[src/rtl/branch_resolver.sv]
// Update side of the 16-entry tagged 1-bit branch predictor: queues fetch-time lookups and resolves them at execute.
// Optional BRANCH_RESOLVER_STATS_EN adds resolved-branch and redirect counters.
module branch_resolver #(
  parameter int DEPTH        = 8,
  parameter int DRAIN_CYCLES = 2
) (
  input  logic        clk,
  input  logic        rst_n,
  input  logic        f_valid,
  input  logic [31:0] f_pc4,
  input  logic        f_hit,
  input  logic        f_pred,
  input  logic [31:0] f_bdest,
  output logic        f_ready,
  input  logic        ex_valid,
  input  logic        ex_is_branch,
  input  logic        ex_taken,
  input  logic [31:0] ex_target,
  output logic        wrt,
  output logic        wrp,
  output logic        Pin,
  output logic [31:0] BdestIN,
  output logic [31:0] PC4d,
  output logic        redirect,
  output logic [31:0] redirect_pc,
  output logic        underflow
`ifdef BRANCH_RESOLVER_STATS_EN
  ,
  output logic [31:0] stat_branches,
  output logic [31:0] stat_mispred
`endif
);

  localparam int AW   = (DEPTH > 1) ? $clog2(DEPTH) : 1;
  localparam int CW   = AW + 1;
  localparam int CNTW = (DRAIN_CYCLES < 1) ? 1 : $clog2(DRAIN_CYCLES + 1);

  typedef struct packed {
    logic [31:0] pc4;
    logic        hit;
    logic        pred;
    logic [31:0] bdest;
  } rec_t;

  typedef enum logic {ACTIVE, RECOVER} state_t;

  rec_t            mem_q [DEPTH];
  logic [AW-1:0]   wr_ptr_q, wr_ptr_d, rd_ptr_q, rd_ptr_d;
  logic [CW-1:0]   count_q, count_d;
  state_t          state_q, state_d;
  logic [CNTW-1:0] drain_q, drain_d;

  logic        wrt_q, wrt_d, wrp_q, wrp_d, pin_q, pin_d;
  logic [31:0] bdest_q, bdest_d, pc4d_q, pc4d_d, rpc_q, rpc_d;
  logic        redirect_q, redirect_d, underflow_q, underflow_d;

  rec_t head;
  logic empty, full, ex_accept, pred_taken, mispredict, push;

  assign head       = mem_q[rd_ptr_q];
  assign empty      = (count_q == '0);
  assign full       = (count_q == CW'(DEPTH));
  assign ex_accept  = (state_q == ACTIVE) && ex_valid && !empty;
  assign pred_taken = head.hit && head.pred;
  assign f_ready    = !full || ex_accept;
  // A push arriving alongside a mispredict is on the wrong path.
  assign push       = f_valid && f_ready && !mispredict;

  always_comb begin
    wrt_d      = 1'b0;
    wrp_d      = 1'b0;
    pin_d      = 1'b0;
    bdest_d    = '0;
    pc4d_d     = '0;
    redirect_d = 1'b0;
    rpc_d      = '0;
    mispredict = 1'b0;
    if (ex_accept) begin
      if (ex_is_branch) begin
        if (ex_taken) begin
          wrt_d      = 1'b1;
          wrp_d      = 1'b1;
          pin_d      = 1'b1;
          bdest_d    = ex_target;
          mispredict = !pred_taken || (head.bdest != ex_target);
        end else begin
          wrp_d      = head.hit;
          mispredict = pred_taken;
        end
      end else if (pred_taken) begin
        // Tag alias on a non-branch: clear the prediction and fall through.
        wrp_d      = 1'b1;
        mispredict = 1'b1;
      end
      if (wrt_d || wrp_d) pc4d_d = head.pc4;
      redirect_d = mispredict;
      if (mispredict) rpc_d = (ex_is_branch && ex_taken) ? ex_target : head.pc4;
    end
    underflow_d = underflow_q || ((state_q == ACTIVE) && ex_valid && empty);
  end

  always_comb begin
    wr_ptr_d = wr_ptr_q;
    rd_ptr_d = rd_ptr_q;
    count_d  = count_q;
    if (mispredict) begin
      wr_ptr_d = '0;
      rd_ptr_d = '0;
      count_d  = '0;
    end else begin
      if (push)      wr_ptr_d = wr_ptr_q + AW'(1);
      if (ex_accept) rd_ptr_d = rd_ptr_q + AW'(1);
      count_d = count_q + CW'(push) - CW'(ex_accept);
    end
  end

  always_comb begin
    state_d = state_q;
    drain_d = drain_q;
    case (state_q)
      ACTIVE: begin
        if (mispredict && (DRAIN_CYCLES > 0)) begin
          state_d = RECOVER;
          drain_d = CNTW'(DRAIN_CYCLES);
        end
      end
      RECOVER: begin
        drain_d = drain_q - CNTW'(1);
        if (drain_q <= CNTW'(1)) state_d = ACTIVE;
      end
      default: begin
        state_d = ACTIVE;
        drain_d = '0;
      end
    endcase
  end

  always_ff @(posedge clk) begin
    if (push) mem_q[wr_ptr_q] <= '{pc4: f_pc4, hit: f_hit, pred: f_pred, bdest: f_bdest};
  end

  always_ff @(posedge clk or negedge rst_n) begin
    if (!rst_n) begin
      wr_ptr_q    <= '0;
      rd_ptr_q    <= '0;
      count_q     <= '0;
      state_q     <= ACTIVE;
      drain_q     <= '0;
      wrt_q       <= 1'b0;
      wrp_q       <= 1'b0;
      pin_q       <= 1'b0;
      bdest_q     <= '0;
      pc4d_q      <= '0;
      redirect_q  <= 1'b0;
      rpc_q       <= '0;
      underflow_q <= 1'b0;
    end else begin
      wr_ptr_q    <= wr_ptr_d;
      rd_ptr_q    <= rd_ptr_d;
      count_q     <= count_d;
      state_q     <= state_d;
      drain_q     <= drain_d;
      wrt_q       <= wrt_d;
      wrp_q       <= wrp_d;
      pin_q       <= pin_d;
      bdest_q     <= bdest_d;
      pc4d_q      <= pc4d_d;
      redirect_q  <= redirect_d;
      rpc_q       <= rpc_d;
      underflow_q <= underflow_d;
    end
  end

  assign wrt         = wrt_q;
  assign wrp         = wrp_q;
  assign Pin         = pin_q;
  assign BdestIN     = bdest_q;
  assign PC4d        = pc4d_q;
  assign redirect    = redirect_q;
  assign redirect_pc = rpc_q;
  assign underflow   = underflow_q;

`ifdef BRANCH_RESOLVER_STATS_EN
  logic [31:0] stat_br_q, stat_mis_q;

  always_ff @(posedge clk or negedge rst_n) begin
    if (!rst_n) begin
      stat_br_q  <= '0;
      stat_mis_q <= '0;
    end else begin
      if (ex_accept && ex_is_branch) stat_br_q <= stat_br_q + 32'd1;
      if (mispredict) stat_mis_q <= stat_mis_q + 32'd1;
    end
  end

  assign stat_branches = stat_br_q;
  assign stat_mispred  = stat_mis_q;
`endif

endmodule

[config.mk]
export PLATFORM = asap7
export DESIGN_NAME = branch_resolver
export DESIGN_NICKNAME = d
export VERILOG_FILES = /design/src/rtl/branch_resolver.sv
export SDC_FILE = /design/constraint.sdc
export NUM_CORES = 1
export LEC_CHECK = 0
export BUFFER_PORTS_ARGS = -buffer_cell BUFx2_ASAP7_75t_R
export CAP_MARGIN = 20
export CORE_ASPECT_RATIO = 1.4
export CORE_MARGIN = 2
export CORE_UTILIZATION = 51
export CORNER = TC
export CTS_CLUSTER_DIAMETER = 40
export DETAILED_ROUTE_END_ITERATION = 8
export PLACE_DENSITY = 0.77
export SLEW_MARGIN = 15
export SYNTH_ARGS = -nofsm -noshare
export SYNTH_HDL_FRONTEND = slang
export SYNTH_SLANG_ARGS = --single-unit
[constraint.sdc]
# times in ps, capacitances in fF
create_clock -name clk -period 695 [get_ports clk]
set_input_delay 173.75 -clock clk [delete_from_list [all_inputs] [get_ports clk]]
set_output_delay 173.75 -clock clk [all_outputs]
set_load 10 [all_outputs]
[asap7_excerpts/config.mk]
# Some lines of asap7/config.mk
# The design's config.mk overrides what is set with ?=.
export DONT_USE_CELLS          = *x1p*_ASAP7* *xp*_ASAP7*
export DONT_USE_CELLS          += SDF* ICG*
export PLACE_DENSITY ?= 0.60
export MIN_ROUTING_LAYER       ?= M2
export MIN_CLK_ROUTING_LAYER   ?= M4
export MAX_ROUTING_LAYER       ?= M7
[asap7_excerpts/tech.lef]
# Some lines of asap7/lef/asap7_tech_1x_201209.lef
LAYER M1
  TYPE ROUTING ;
  DIRECTION VERTICAL ;
  PITCH 0.036 ;
  WIDTH 0.018 ;
END M1
LAYER M2
  TYPE ROUTING ;
  DIRECTION HORIZONTAL ;
  WIDTH 0.018 ;
  PITCH 0.045 0.036 ;
END M2
LAYER M3
  TYPE ROUTING ;
  DIRECTION VERTICAL ;
  PITCH 0.036 ;
  WIDTH 0.018 ;
END M3
LAYER M4
  TYPE ROUTING ;
  DIRECTION HORIZONTAL ;
  PITCH 0.048 ;
  WIDTH 0.024 ;
END M4
LAYER M5
  TYPE ROUTING ;
  DIRECTION VERTICAL ;
  PITCH 0.048 ;
  WIDTH 0.024 ;
END M5
LAYER M6
  TYPE ROUTING ;
  DIRECTION HORIZONTAL ;
  PITCH 0.064 ;
  WIDTH 0.032 ;
END M6
LAYER M7
  TYPE ROUTING ;
  DIRECTION VERTICAL ;
  PITCH 0.064 ;
  WIDTH 0.032 ;
  TYPE ROUTING ;
  DIRECTION VERTICAL ;
END M7
# Some lines of asap7/lef/asap7sc7p5t_28_R_1x_220121a.lef
SITE asap7sc7p5t
  CLASS CORE ;
  SIZE 0.054 BY 0.270 ;
END asap7sc7p5t
[asap7_excerpts/setRC.tcl]
# Some lines of asap7/setRC.tcl
# kohm/um and fF/um, for estimates until the routed wires are extracted.
set_layer_rc -layer M2 -resistance 4.62311E-02 -capacitance 1.84542E-01
set_layer_rc -layer M3 -resistance 3.63251E-02 -capacitance 1.53955E-01
set_layer_rc -layer M4 -resistance 2.03083E-02 -capacitance 1.89434E-01
set_layer_rc -layer M5 -resistance 1.93005E-02 -capacitance 1.71593E-01
set_layer_rc -layer M6 -resistance 1.18619E-02 -capacitance 1.76146E-01
set_layer_rc -layer M7 -resistance 1.25311E-02 -capacitance 1.47030E-01
set_wire_rc -signal -resistance 3.23151E-02 -capacitance 1.73323E-01
set_wire_rc -clock -resistance 5.13971E-02 -capacitance 1.44549E-01
[asap7_excerpts/cells.lib]
/* Excerpt of the cell library that the flow read, with its values unchanged. It holds, for a
   selection of cell families, the type with the most total area after synthesis of the first run.
   It also covers part of the worst setup path after synthesis of the first run. Delay tables are
   given for some arcs of that path, cut to the rows and columns near its slews and loads. Where
   several tables fit an arc's edges, the slowest sets its delay; tables that set no delay on this
   path are left out. Further tables are examples, with their first few index points only. Units and
   nominal conditions, the same in each file, are given once. Everything else is left out. */
/* asap7/lib/NLDM/asap7sc7p5t_AO_RVT_TT_nldm_211120.lib.gz */
library (asap7sc7p5t_AO_RVT_TT_nldm_211120) {
  delay_model : table_lookup;
  capacitive_load_unit (1,ff);
  leakage_power_unit : "1pW";
  time_unit : "1ps";
  voltage_unit : "1V";
  nom_temperature : 25;
  nom_voltage : 0.7;
  operating_conditions (PVT_0P7V_25C) {
    process : 1;
    temperature : 25;
    voltage : 0.7;
  }
  cell (AO21x2_ASAP7_75t_R) {
    area : 0.10206;
    leakage_power () {
      value : 173.034;
    }
    pin (Y) {
      direction : output;
      function : "(A1 * A2) + (B)";
      max_capacitance : 92.16;
    }
    pin (A1) {
      direction : input;
      capacitance : 0.556339;
    }
    pin (A2) {
      direction : input;
      capacitance : 0.5718;
    }
    pin (B) {
      direction : input;
      capacitance : 0.572446;
    }
  }
}
/* asap7/lib/NLDM/asap7sc7p5t_INVBUF_RVT_TT_nldm_220122.lib.gz */
library (asap7sc7p5t_INVBUF_RVT_TT_nldm_211120) {
  lu_table_template (delay_template_7x7_x1) {
    variable_1 : input_net_transition;
    variable_2 : total_output_net_capacitance;
  }
  cell (BUFx12f_ASAP7_75t_R) {
    area : 0.26244;
    pin (Y) {
      direction : output;
      function : "A";
      max_capacitance : 368.64;
      timing () {
        related_pin : "A";
        timing_sense : positive_unate;
        timing_type : combinational;
        cell_rise (delay_template_7x7_x1) {
          index_1 ("20, 40, 80");
          index_2 ("5.76, 11.52");
          values ( \
            "20.194, 22.7676", \
            "25.062, 27.7024", \
            "31.7529, 34.5034" \
          );
        }
      }
    }
    pin (A) {
      direction : input;
      capacitance : 2.34288;
    }
  }
  cell (INVx1_ASAP7_75t_R) {
    area : 0.04374;
    leakage_power () {
      value : 51.1588;
    }
    pin (Y) {
      direction : output;
      function : "!A";
      max_capacitance : 46.08;
      timing () {
        related_pin : "A";
        timing_sense : negative_unate;
        timing_type : combinational;
        cell_rise (delay_template_7x7_x1) {
          index_1 ("5, 10");
          index_2 ("0.72, 1.44, 2.88, 5.76");
          values ( \
            "6.90715, 9.84125, 15.5755, 26.9756", \
            "8.69936, 11.6159, 17.3129, 28.738" \
          );
        }
      }
    }
    pin (A) {
      direction : input;
      capacitance : 0.619928;
    }
  }
}
/* asap7/lib/NLDM/asap7sc7p5t_OA_RVT_TT_nldm_211120.lib.gz */
library (asap7sc7p5t_OA_RVT_TT_nldm_211120) {
  lu_table_template (delay_template_7x7_x1) {
    variable_1 : input_net_transition;
    variable_2 : total_output_net_capacitance;
  }
  cell (OA211x2_ASAP7_75t_R) {
    area : 0.11664;
    leakage_power () {
      value : 158.446;
    }
    pin (Y) {
      direction : output;
      function : "(A1 * B * C) + (A2 * B * C)";
      max_capacitance : 92.16;
    }
    pin (A1) {
      direction : input;
      capacitance : 0.488092;
    }
    pin (A2) {
      direction : input;
      capacitance : 0.516908;
    }
    pin (B) {
      direction : input;
      capacitance : 0.393812;
    }
    pin (C) {
      direction : input;
      capacitance : 0.404454;
    }
  }
  cell (OA33x2_ASAP7_75t_R) {
    area : 0.1458;
    pin (Y) {
      direction : output;
      function : "(A1 * B1) + (A1 * B2) + (A1 * B3) + (A2 * B1) + (A2 * B2) + (A2 * B3) + (A3 * B1) + (A3 * B2) + (A3 * B3)";
      max_capacitance : 92.16;
      timing () {
        related_pin : "A1";
        timing_sense : positive_unate;
        timing_type : combinational;
        when : "(!A2 * !A3 * B1 * !B2 * !B3)";
        cell_rise (delay_template_7x7_x1) {
          index_1 ("5, 10, 20, 40");
          index_2 ("1.44, 2.88");
          values ( \
            "26.3775, 30.2631", \
            "27.6868, 31.5603", \
            "30.1256, 33.9982", \
            "34.6976, 38.5596" \
          );
        }
      }
    }
    pin (A1) {
      direction : input;
      capacitance : 0.515753;
    }
    pin (A2) {
      direction : input;
      capacitance : 0.48583;
    }
    pin (A3) {
      direction : input;
      capacitance : 0.550441;
    }
    pin (B1) {
      direction : input;
      capacitance : 0.548862;
    }
    pin (B2) {
      direction : input;
      capacitance : 0.529477;
    }
    pin (B3) {
      direction : input;
      capacitance : 0.585068;
    }
  }
}
/* asap7/lib/NLDM/asap7sc7p5t_SEQ_RVT_TT_nldm_220123.lib */
library (asap7sc7p5t_SEQ_RVT_TT_nldm_220123) {
  power_lut_template (passive_power_template_7x1) {
    variable_1 : input_transition_time;
  }
  cell (DFFHQNx1_ASAP7_75t_R) {
    area : 0.2916;
    leakage_power () {
      value : 229.737;
    }
    pin (QN) {
      direction : output;
      function : "IQN";
      max_capacitance : 46.08;
    }
    pin (CLK) {
      direction : input;
      capacitance : 0.474736;
      internal_power () {
        when : "(!D * !QN)";
        fall_power (passive_power_template_7x1) {
          index_1 ("5, 10");
          values ( \
            "0.573837, 0.570405" \
          );
        }
      }
    }
    pin (D) {
      direction : input;
      capacitance : 0.558822;
    }
    ff (IQN,IQNN) {
      clocked_on : "CLK";
      next_state : "!D";
    }
  }
}
/* asap7/lib/NLDM/asap7sc7p5t_SIMPLE_RVT_TT_nldm_211120.lib.gz */
library (asap7sc7p5t_SIMPLE_RVT_TT_nldm_211120) {
  lu_table_template (delay_template_7x7_x1) {
    variable_1 : input_net_transition;
    variable_2 : total_output_net_capacitance;
  }
  cell (AND3x1_ASAP7_75t_R) {
    area : 0.08748;
    leakage_power () {
      value : 100.76;
    }
    pin (Y) {
      direction : output;
      function : "(A * B * C)";
      max_capacitance : 46.08;
    }
    pin (A) {
      direction : input;
      capacitance : 0.589755;
    }
    pin (B) {
      direction : input;
      capacitance : 0.553015;
    }
    pin (C) {
      direction : input;
      capacitance : 0.55229;
    }
  }
  cell (AND5x1_ASAP7_75t_R) {
    area : 0.11664;
    pin (Y) {
      direction : output;
      function : "(A * B * C * D * E)";
      max_capacitance : 368.64;
      timing () {
        related_pin : "E";
        timing_sense : positive_unate;
        timing_type : combinational;
        cell_rise (delay_template_7x7_x1) {
          index_1 ("5, 10, 20");
          index_2 ("5.76, 11.52, 23.04");
          values ( \
            "60.6385, 84.1885, 129.857", \
            "61.6169, 85.1596, 130.832", \
            "63.2084, 86.7433, 132.407" \
          );
        }
      }
    }
    pin (A) {
      direction : input;
      capacitance : 0.515454;
    }
    pin (B) {
      direction : input;
      capacitance : 0.467662;
    }
    pin (C) {
      direction : input;
      capacitance : 0.466734;
    }
    pin (D) {
      direction : input;
      capacitance : 0.468173;
    }
    pin (E) {
      direction : input;
      capacitance : 0.505024;
    }
  }
  cell (FAx1_ASAP7_75t_R) {
    area : 0.20412;
    pin (CON) {
      direction : output;
      function : "(!A * !B) + (!A * !CI) + (!B * !CI)";
      max_capacitance : 46.08;
      timing () {
        related_pin : "B";
        timing_sense : negative_unate;
        timing_type : combinational;
        when : "(A * !CI)";
        cell_fall (delay_template_7x7_x1) {
          index_1 ("10, 20");
          index_2 ("0.72, 1.44");
          values ( \
            "17.213, 21.5257", \
            "20.4718, 24.7767" \
          );
        }
      }
    }
    pin (SN) {
      direction : output;
      function : "(A * B * !CI) + (A * !B * CI) + (!A * B * CI) + (!A * !B * !CI)";
      max_capacitance : 46.08;
    }
    pin (A) {
      direction : input;
      capacitance : 1.82696;
    }
    pin (B) {
      direction : input;
      capacitance : 1.99671;
    }
    pin (CI) {
      direction : input;
      capacitance : 1.49446;
    }
  }
  cell (OR2x2_ASAP7_75t_R) {
    area : 0.08748;
    pin (Y) {
      direction : output;
      function : "(A) + (B)";
      max_capacitance : 92.16;
      timing () {
        related_pin : "A";
        timing_sense : positive_unate;
        timing_type : combinational;
        cell_rise (delay_template_7x7_x1) {
          index_1 ("10, 20");
          index_2 ("1.44, 2.88");
          values ( \
            "20.4722, 23.8963", \
            "23.8738, 27.2537" \
          );
        }
      }
    }
    pin (A) {
      direction : input;
      capacitance : 0.506717;
    }
    pin (B) {
      direction : input;
      capacitance : 0.520764;
    }
  }
}
Use of the excerpt's cells after synthesis of the first run:

Instances and area
* DFFHQNx1: count 528, area of all instances 153.965 um^2
* AND3x1: count 596, area of all instances 52.138 um^2
* AO21x2: count 433, area of all instances 44.192 um^2
* INVx1: count 652, area of all instances 28.518 um^2
* OA211x2: count 201, area of all instances 23.445 um^2
* BUFx12f: count 3, area of all instances 0.787 um^2
* AND5x1: count 5, area of all instances 0.583 um^2
* OA33x2: count 3, area of all instances 0.437 um^2
* OR2x2: count 3, area of all instances 0.262 um^2
* FAx1: count 1, area of all instances 0.204 um^2
* other types (26): count 1196, area of all instances 143.496 um^2
* total: count 3621, area of all instances 448.029 um^2

Slew, load and delay along the worst setup path after synthesis of the first run:

Ideal clock, no wire load.

* path kind: input to register
* arrival at the input port: 173.8 ps

Arc by arc
* INVx1: arc A -> Y, transitions fall -> rise, input transition 0.0 ps, fanout 2, load capacitance 1.76 fF, cell delay 9.4 ps, output arrival 183.1 ps
* OA33x2: arc A1 -> Y, transitions rise -> rise, input transition 17.2 ps, fanout 1, load capacitance 0.51 fF, cell delay 26.9 ps, output arrival 210.0 ps
* AND5x1: arc E -> Y, transitions rise -> rise, input transition 9.3 ps, fanout 1, load capacitance 0.51 fF, cell delay 40.0 ps, output arrival 250.0 ps
* AND5x1: arc E -> Y, transitions rise -> rise, input transition 14.9 ps, fanout 1, load capacitance 0.57 fF, cell delay 41.2 ps, output arrival 291.2 ps
* AND4x1: arc D -> Y, transitions rise -> rise, input transition 15.4 ps, fanout 1, load capacitance 0.57 fF, cell delay 30.5 ps, output arrival 321.7 ps
* AO21x2: arc A2 -> Y, transitions rise -> rise, input transition 13.4 ps, fanout 2, load capacitance 2.41 fF, cell delay 25.3 ps, output arrival 347.1 ps
* BUFx10: arc A -> Y, transitions rise -> rise, input transition 16.1 ps, fanout 10, load capacitance 20.06 fF, cell delay 30.7 ps, output arrival 377.8 ps
* BUFx12f: arc A -> Y, transitions rise -> rise, input transition 24.8 ps, fanout 10, load capacitance 10.05 fF, cell delay 23.3 ps, output arrival 401.1 ps
* AND3x1: arc B -> Y, transitions rise -> rise, input transition 13.2 ps, fanout 1, load capacitance 0.50 fF, cell delay 23.6 ps, output arrival 424.8 ps
* OR2x2: arc A -> Y, transitions rise -> rise, input transition 11.3 ps, fanout 1, load capacitance 2.00 fF, cell delay 22.2 ps, output arrival 447.0 ps
* FAx1: arc B -> CON, transitions rise -> fall, input transition 13.4 ps, fanout 1, load capacitance 0.97 fF, cell delay 19.8 ps, output arrival 466.8 ps
* XNOR2x2: arc A -> Y, transitions fall -> rise, input transition 28.6 ps, fanout 1, load capacitance 0.53 fF, cell delay 32.5 ps, output arrival 499.3 ps
* AND2x2: arc B -> Y, transitions rise -> rise, input transition 9.2 ps, fanout 1, load capacitance 0.56 fF, cell delay 18.6 ps, output arrival 517.9 ps

* arrival: 517.9 ps
* data required time: 676.2 ps
* setup slack: 158.3 ps

==> out/results.txt, run 1 <==
The flow ran to the end, and the final reports show no timing, DRC or antenna violations. The path class of the tightest hold or removal check is register to register. Setup total negative slack on the finished layout was measured at 0 ps.

The netlist uses 36 different library cells. Summing every instance area after synthesis gives 448 µm². The maximum fanout encountered on the critical timing path is 83. The run gives 0 as the max-cap check violation count. During I/O placement, the number of pins put on the boundary was 206. The count of instances resized after the clock tree is built was 0; the proportion of synthesized chip area in sequential cells was 0.439. The worst setup path is launched from a register. The run gives 0.0108 as the worst-case headroom to the max-slew limit. Proportion of layout cells with a drive suffix above 1: 0.304.

On the final layout, the worst clock skew is 11.6 ps. During placement, the flow inserted port buffers numbering 205. The worst setup path is captured at a register.

In this run the remaining antenna-violating nets after routing total 0. Once routing completed, OpenROAD measured the worst setup slack at 13.9 ps. At the pin with the least slew margin, the transition time is 317 ps.

The first-pass GRT wire length came out at 17.0 mm. The tools report the total of warnings raised by yosys as 1. The type of the setup path with the least slack was register to register. The power density normalized to cell area is 11,900 mW/mm², and the sum of routed wire length over all layers is 11.8 mm. For the via count of the first global-routing pass, the log shows 28,200. The violation count after the first detailed-route iteration was 943.

The CTS H-tree depth was 2; the initial standard-cell utilization of the core was 0.516. Data on the critical path arrives at its endpoint at 764 ps. The floorplan row count was 129.

The clock period minus final worst setup slack came out at 681 ps. Entering global routing, the biggest net connects 118 pins. The final-report max-slew violation count came out at 0. The placeable core region came out at 869 µm².

OpenSTA, run right after detailed placement, puts the worst setup slack at 56.6 ps. Clock tree synthesis selected as its root buffer the cell BUFx8. The number of hold buffers added after CTS was 0. The completed layout was analyzed and its total power is 5.63 mW. Summed over all cells, the static leakage comes to 403 nW. The via total after detailed routing was 32,800. Summed over all nets, the half-perimeter wirelength after detailed placement is 7.33 mm. The logs give 14 ps for the setup slack on the worst flop-to-flop path and 0 for the count of final hold-check violations. The most common cell after layout, fill and taps aside was INVx1.

For the number of design rule violations left after detail routing, the log shows 0. The tools report the fmax as 1.47 GHz. Leaving out fill and tap cells, the most frequent cells in the layout are INVx1, AND3x1, DFFHQNx1, AO21x2, AO21x1. Data on the critical path is required at its endpoint by 778 ps. Clock latency on the worst-skew pair, taken at its later pin, is 97 ps. Setup repair after global routing left no endpoint under its margin. From left edge to right edge, the die measures 29.0 µm.

Cell taking the most area after synthesis: DFFHQNx1. The run gives 3 as the maximum buffer depth of the clock tree. The height of the die was 39.1 µm; the net count of the finished layout was 3,857.

The clock slew at the register clock pins of the worst setup and hold paths is 20 ps, and the clock net sink count is 641. The worst-case IR drop observed on VDD is 4810 µV. Setup violations remaining at the end of the flow were counted as 0. Dividing the detail-routed via count by the number of cells gives 8.12. The fraction of post-synthesis cell area in the top cell type by area is 0.344.

The diode insertion count for antenna repair is 0, and the routability congestion estimate from global placement is 0.570. In the post-synthesis netlist, the biggest area contributors are DFFHQNx1, AND3x1, AO21x2, DFFASRHQNx1, INVx1. Share of the clock period used by the worst path after layout: 0.980. For this run the aggregate overflow at the end of global routing stands at 0. Buffers inserted during clock tree synthesis total 34.

The die covers 0.00113 mm². The first-pass iteration count of the detailed router came out at 4. Compared with the post-synthesis result, the final layout area differs by 5.34%. The average instance in the mapped netlist occupies 0.124 µm². After detailed routing, the average wire length per cell comes to 2.93 µm. The number of setup buffers added after CTS is 0. In the synthesized netlist, the number of instances is 3,621.

The global-route usage over all layers came out at 0.120. TritonCTS built the clock tree. The number of synthesized register bits works out to 641.
## cell families after synthesis
kind of cell	after synthesis	share of synthesized area
buf+inv	943	0.125
compound gates	956	0.218
simple gates	1056	0.209
fa+ha+maj	1	0.000456
xor+xnor	23	0.00823
flops	641	0.439
other cells	1	0.0000976
## Yosys cell counts
| cell | instances |
|---|---|
| NAND3x1 | 2 |
| AND5x1 | 5 |
| BUFx6f | 64 |
| DFFHQNx1 | 528 |
| INVx2 | 1 |
| XNOR2x2 | 21 |
| OA21x2 | 56 |
| TIEHIx1 | 1 |
| OA211x2 | 201 |
| AO32x1 | 2 |
| AND3x1 | 596 |
| OA33x2 | 3 |
| OR4x1 | 14 |
| OAI21x1 | 8 |
| AO33x2 | 1 |
| AND2x2 | 83 |
| BUFx12f | 3 |
| AO21x2 | 433 |
| OR5x1 | 1 |
| BUFx3 | 37 |
| OR2x2 | 3 |
| NAND2x2 | 8 |
| NAND2x1 | 224 |
| AND4x1 | 14 |
| OR3x1 | 50 |
| BUFx10 | 1 |
| FAx1 | 1 |
| AO21x1 | 243 |
| BUFx2 | 176 |
| NOR2x1 | 56 |
| BUFx4f | 9 |
| DFFASRHQNx1 | 113 |
| INVx1 | 652 |
| AOI21x1 | 4 |
| XOR2x2 | 2 |
| AOI211x1 | 5 |
## power by group
group	internal, mW	switching, mW
clock network	0.438	0.391
logic	1.29	1.35
registers	1.91	0.240
## worst paths after layout
path                                  start              end  cells after the start
worst max-delay path            rd_ptr_q[0]     mem_q[5][44]                     13
worst min register to register   drain_q[1]          state_q                      1
min in group asynchronous             rst_n       BdestIN[0]                      1
worst min-delay path             drain_q[1]          state_q                      1
max in group asynchronous             rst_n  redirect_pc[25]                      2
worst max register to register  rd_ptr_q[0]     mem_q[5][44]                     13
## cell type report
cell class	instances	area, µm²
clock inverter	9	1.25
tap	258	7.52
sequential	641	197
multi-input combinational	2036	195
tie	113	4.94
inverter	653	28.6
clock buffer	52	14.2
timing repair buffer	273	23.5
fill	4571	397
## per-layer routing
| layer | track usage | vias to the layer above | wire, µm |
|---|---|---|---|
| M7 | 0 | - | 0 |
| M6 | 0 | 0 | 5 |
| M5 | 0.0313 | 6 | 498 |
| M4 | 0.0329 | 321 | 1710 |
| M3 | 0.254 | 2638 | 5880 |
| M2 | 0.265 | 17800 | 3720 |
| M1 | - | 12000 | - |
## critical path: stages (launching register included)
cell and delay (ps):
DFFASRHQNx1 81, BUFx24 44, NAND2x1 44, OA211x2 32, AO21x1 23, OA33x2 27, AND5x1 41, AND5x1 45
AND4x1 36, AO21x2 53, BUFx6f 37, NAND2x2 30, BUFx10 47, AO21x2 44
## state kept, by name, summed over array words and instances (netlist names)
| signal | flops |
|---|---|
| BdestIN | 32 |
| redirect_pc | 32 |
| rd_ptr_q | 3 |
| Pin | 1 |
| mem_q | 528 |
| redirect | 1 |
| wr_ptr_q | 3 |
| state_q | 1 |
| drain_q | 2 |
| PC4d | 32 |
| count_q | 4 |
| underflow | 1 |
| wrp | 1 |
## stage by stage
| step | hold slack (ps) | util | std cells | instance area (µm²) |
|---|---|---|---|---|
| floorplan | 57.1 | - | 3733 | 453 |
| global placement | 57.9 | 0.525 | 3972 | 456 |
| detailed placement | 58.8 | 0.525 | 3972 | 456 |
| CTS | 58.2 | 0.542 | 4033 | 471 |
| global route | 58.4 | 0.543 | 4035 | 472 |
| finish | 57.6 | 0.543 | 4035 | 472 |
No activity file was read; power rests on OpenSTA's default activity.
==> run 2: changes to the inputs <==
--- a/config.mk
+++ b/config.mk
@@ -6,7 +6,7 @@
 export NUM_CORES = 1
 export LEC_CHECK = 0
 export BUFFER_PORTS_ARGS = -buffer_cell BUFx2_ASAP7_75t_R
-export CAP_MARGIN = 20
+export CAP_MARGIN = 10
 export CORE_ASPECT_RATIO = 1.4
 export CORE_MARGIN = 2
 export CORE_UTILIZATION = 51
@@ -14,6 +14,7 @@
 export CTS_CLUSTER_DIAMETER = 40
 export DETAILED_ROUTE_END_ITERATION = 8
 export PLACE_DENSITY = 0.77
+export REMOVE_ABC_BUFFERS = 1
 export SLEW_MARGIN = 15
 export SYNTH_ARGS = -nofsm -noshare
 export SYNTH_HDL_FRONTEND = slang
==> run 2 against run 1 <==
Net effect:
- the run now ends with max-slew violations, negative setup slack unresolved
- sequential share of layout area increased by 0.29 points
- maximum frequency decreased by 5.0%
- sequential power about the same
- final cell count about the same
- count of clock-buffer cells in the layout decreased by 6
- die area unchanged
- core utilization decreased by 0.38 points
- global-route usage decreased by 0.46 points
==> out/results.txt, run 2 (same netlist as run 1, synthesis figures left out) <==
The logs give -22.0 ps (was 13.9 ps) for the setup slack after layout and 0 (unchanged) for the number of hold buffers added after cts. The height of the die is 39.1 µm (unchanged). Total CTS buffers: 31 (was 34).

For the total of endpoints with negative setup slack in the final report, the log shows 72 (was 0). For the max-cap check violation count, the log shows 0 (unchanged). The placeable core region came out at 869 µm² (unchanged). TritonCTS built the clock tree.

The reported leakage power came out at 398 nW (was 403 nW). The first-pass iteration count of the detailed router was 4 (unchanged); the proportion of layout cells with a drive suffix above 1 was 0.303 (was 0.304). The arrival time at the worst endpoint is 805 ps (was 764 ps). Power density normalized to cell area: 11,800 mW/mm² (was 11,900 mW/mm²). The full die area is 0.00113 mm² (unchanged), and the count of input and output buffers is 205 (unchanged). The logs give 197 µm² (unchanged) for the sequential cell area and 0 (unchanged) for the count of instances resized after the clock tree is built.

The area growth from synthesis to layout works out to 4.60% (was 5.34%). The run gives 783 ps (was 778 ps) as the required time of the worst setup path. The tools report the maximum buffer depth of the clock tree as 3 (unchanged). The logs give 129 (unchanged) for the floorplan row count and 195 µm² (unchanged) for the area occupied by multi-input gates. The worst-case headroom to the max-slew limit is -0.00892 (was 0.0108). The tools report the global-route usage over all layers as 0.116 (was 0.120). The clock slew at the register clock pins of the worst setup and hold paths works out to 19 ps (was 20 ps). The via count normalized by instance count works out to 8.02 (was 8.12).

The endpoint kind of the worst setup timing path is a register (unchanged). The run gives 16.6 mm (was 17.0 mm) as the first-pass GRT wire length. The clock period minus final worst setup slack is 717 ps (was 681 ps).

The count of final hold-check violations came out at 0 (unchanged). Clock root buffer: BUFx8 (unchanged). The tightest hold margin is 58.4 ps (was 57.6 ps). The net count of the finished layout was 3,854 (was 3,857); the number of nets with antenna violations after routing was 0 (unchanged).

The logs give 120 (was 118) for the largest net degree at the start of global routing and 112 ps (was 97 ps) for the latest clock arrival within the worst-skew pair. The run gives 0 (unchanged) as the total setup buffers inserted after CTS. The routed length per placed instance came out at 2.83 µm (was 2.93 µm).

The diode insertion count for antenna repair was 0 (unchanged). Register with the most flip-flops: mem_q (unchanged). Most frequent cells in the layout: INVx1, AND3x1, DFFHQNx1, AO21x2, AO21x1 (unchanged).

Worst ir drop on vdd: 4400 µV (was 4810 µV). The run gives -790 ps (was 0 ps) as the summed negative setup slack over all endpoints. The slew at the pin closest to its max-slew limit works out to 323 ps (was 317 ps).

CTS H-tree depth: 1 (was 2). The kind of path behind the tightest hold check is register to register (unchanged). The via count of the first global-routing pass was 28,200 (about the same).

Fmax: 1.39 GHz (was 1.47 GHz). The checks that failed: max-slew violations, negative setup slack. Type of the setup path with the least slack: register to register (unchanged). The maximum fanout encountered on the critical timing path is 119 (was 83). The tools report the kind of launch point of the worst setup path as a register (unchanged). The final-report max-slew violation count came out at 9 (was 0). X dimension of the die: 29.0 µm (unchanged). The flip-flop count of the largest register after layout was 528 (unchanged); the aggregate global routing overflow was 0 (unchanged). The run gives 206 (unchanged) as the top-level port count. Setup repair after global routing left no endpoint under its margin.

The via total after detailed routing was 32,300 (was 32,800); the final setup skew was 15.9 ps (was 11.6 ps). The flow ran to the end, but the final reports show violations. The violation count after the first detailed-route iteration was 967 (was 943). The detailed placer's ending HPWL came out at 7.04 mm (was 7.33 mm).

The most common cell after layout, fill and taps aside is INVx1 (unchanged). For the initial standard-cell utilization of the core, the log shows 0.516 (unchanged). The run gives 641 (unchanged) as the clock net sink count.

Number of design rule violations left after detail routing: 0 (unchanged). The sum of routed wire length over all layers came out at 11.4 mm (was 11.8 mm). The number of filler cells placed in the layout is 4,484 (was 4,571), and the routability congestion estimate from global placement is 0.599 (was 0.570). Share of the clock period used by the worst path after layout: 1.03 (was 0.980).
run 2: final cells by class:
type / count / share of cell area
multi-input cells: 2036 / 0.416
clock buffers: 46 / 0.0239
clock inverters: 11 / 0.00258
tie cells: 113 / 0.0105
inverters: 653 / 0.0610
well taps: 258 / 0.0161
flip-flops and latches: 641 / 0.420
repair buffers: 273 / 0.0495
run 2: worst max-delay path, cell delays in order (launching register included):
cell and delay, ps:
DFFASRHQNx1 82, BUFx24 43, OA211x2 97, OR3x1 39
NAND3x1 24, AND4x1 36, AND5x1 43, AND4x1 32
AO21x2 53, BUFx3 48, BUFx10 43, AND3x1 39
AO21x2 17
run 2: final timing paths:
path / start / endpoint / slack (ps) / cells after the start
max in group asynchronous: rst_n / redirect_pc[18] / 491 / 2
setup / recovery: rd_ptr_q[0] / mem_q[0][38] / -22 / 12
min in group asynchronous: rst_n / BdestIN[13] / 78 / 1
hold reg to reg: drain_q[1] / state_q / 58 / 1
hold / removal: drain_q[1] / state_q / 58 / 1
setup reg to reg: rd_ptr_q[0] / mem_q[0][38] / -22 / 12
run 2: power by group:
part | switching, mW | internal [mW]
clock | 0.381 | 0.343
combinational | 1.36 | 1.29
sequential | 0.238 | 1.91
run 2: metal layers:
layer	vias to the layer above	share of wire	wire length [µm]	GRT usage
M3	2498	0.50	5740	0.249
M2	17600	0.33	3730	0.259
M6	4	0	0	0
M7	-	0.000088	1	0
M4	264	0.14	1580	0.0281
M1	12000	-	-	-
M5	4	0.032	370	0.0242
run 2: per-stage QoR:
stage	cells	cell area [µm²]	total power [mW]	setup WS, ps	util
6_report	4031	469	5.53	-22.0	0.539
5_1_grt	4031	469	5.67	0.921	0.539
4_1_cts	4031	468	5.49	49.1	0.539
3_5_place_dp	3974	456	4.80	57.2	0.525
3_3_place_gp	3974	456	4.78	52.3	0.525
2_1_floorplan	3443	425	4.23	-2662	-
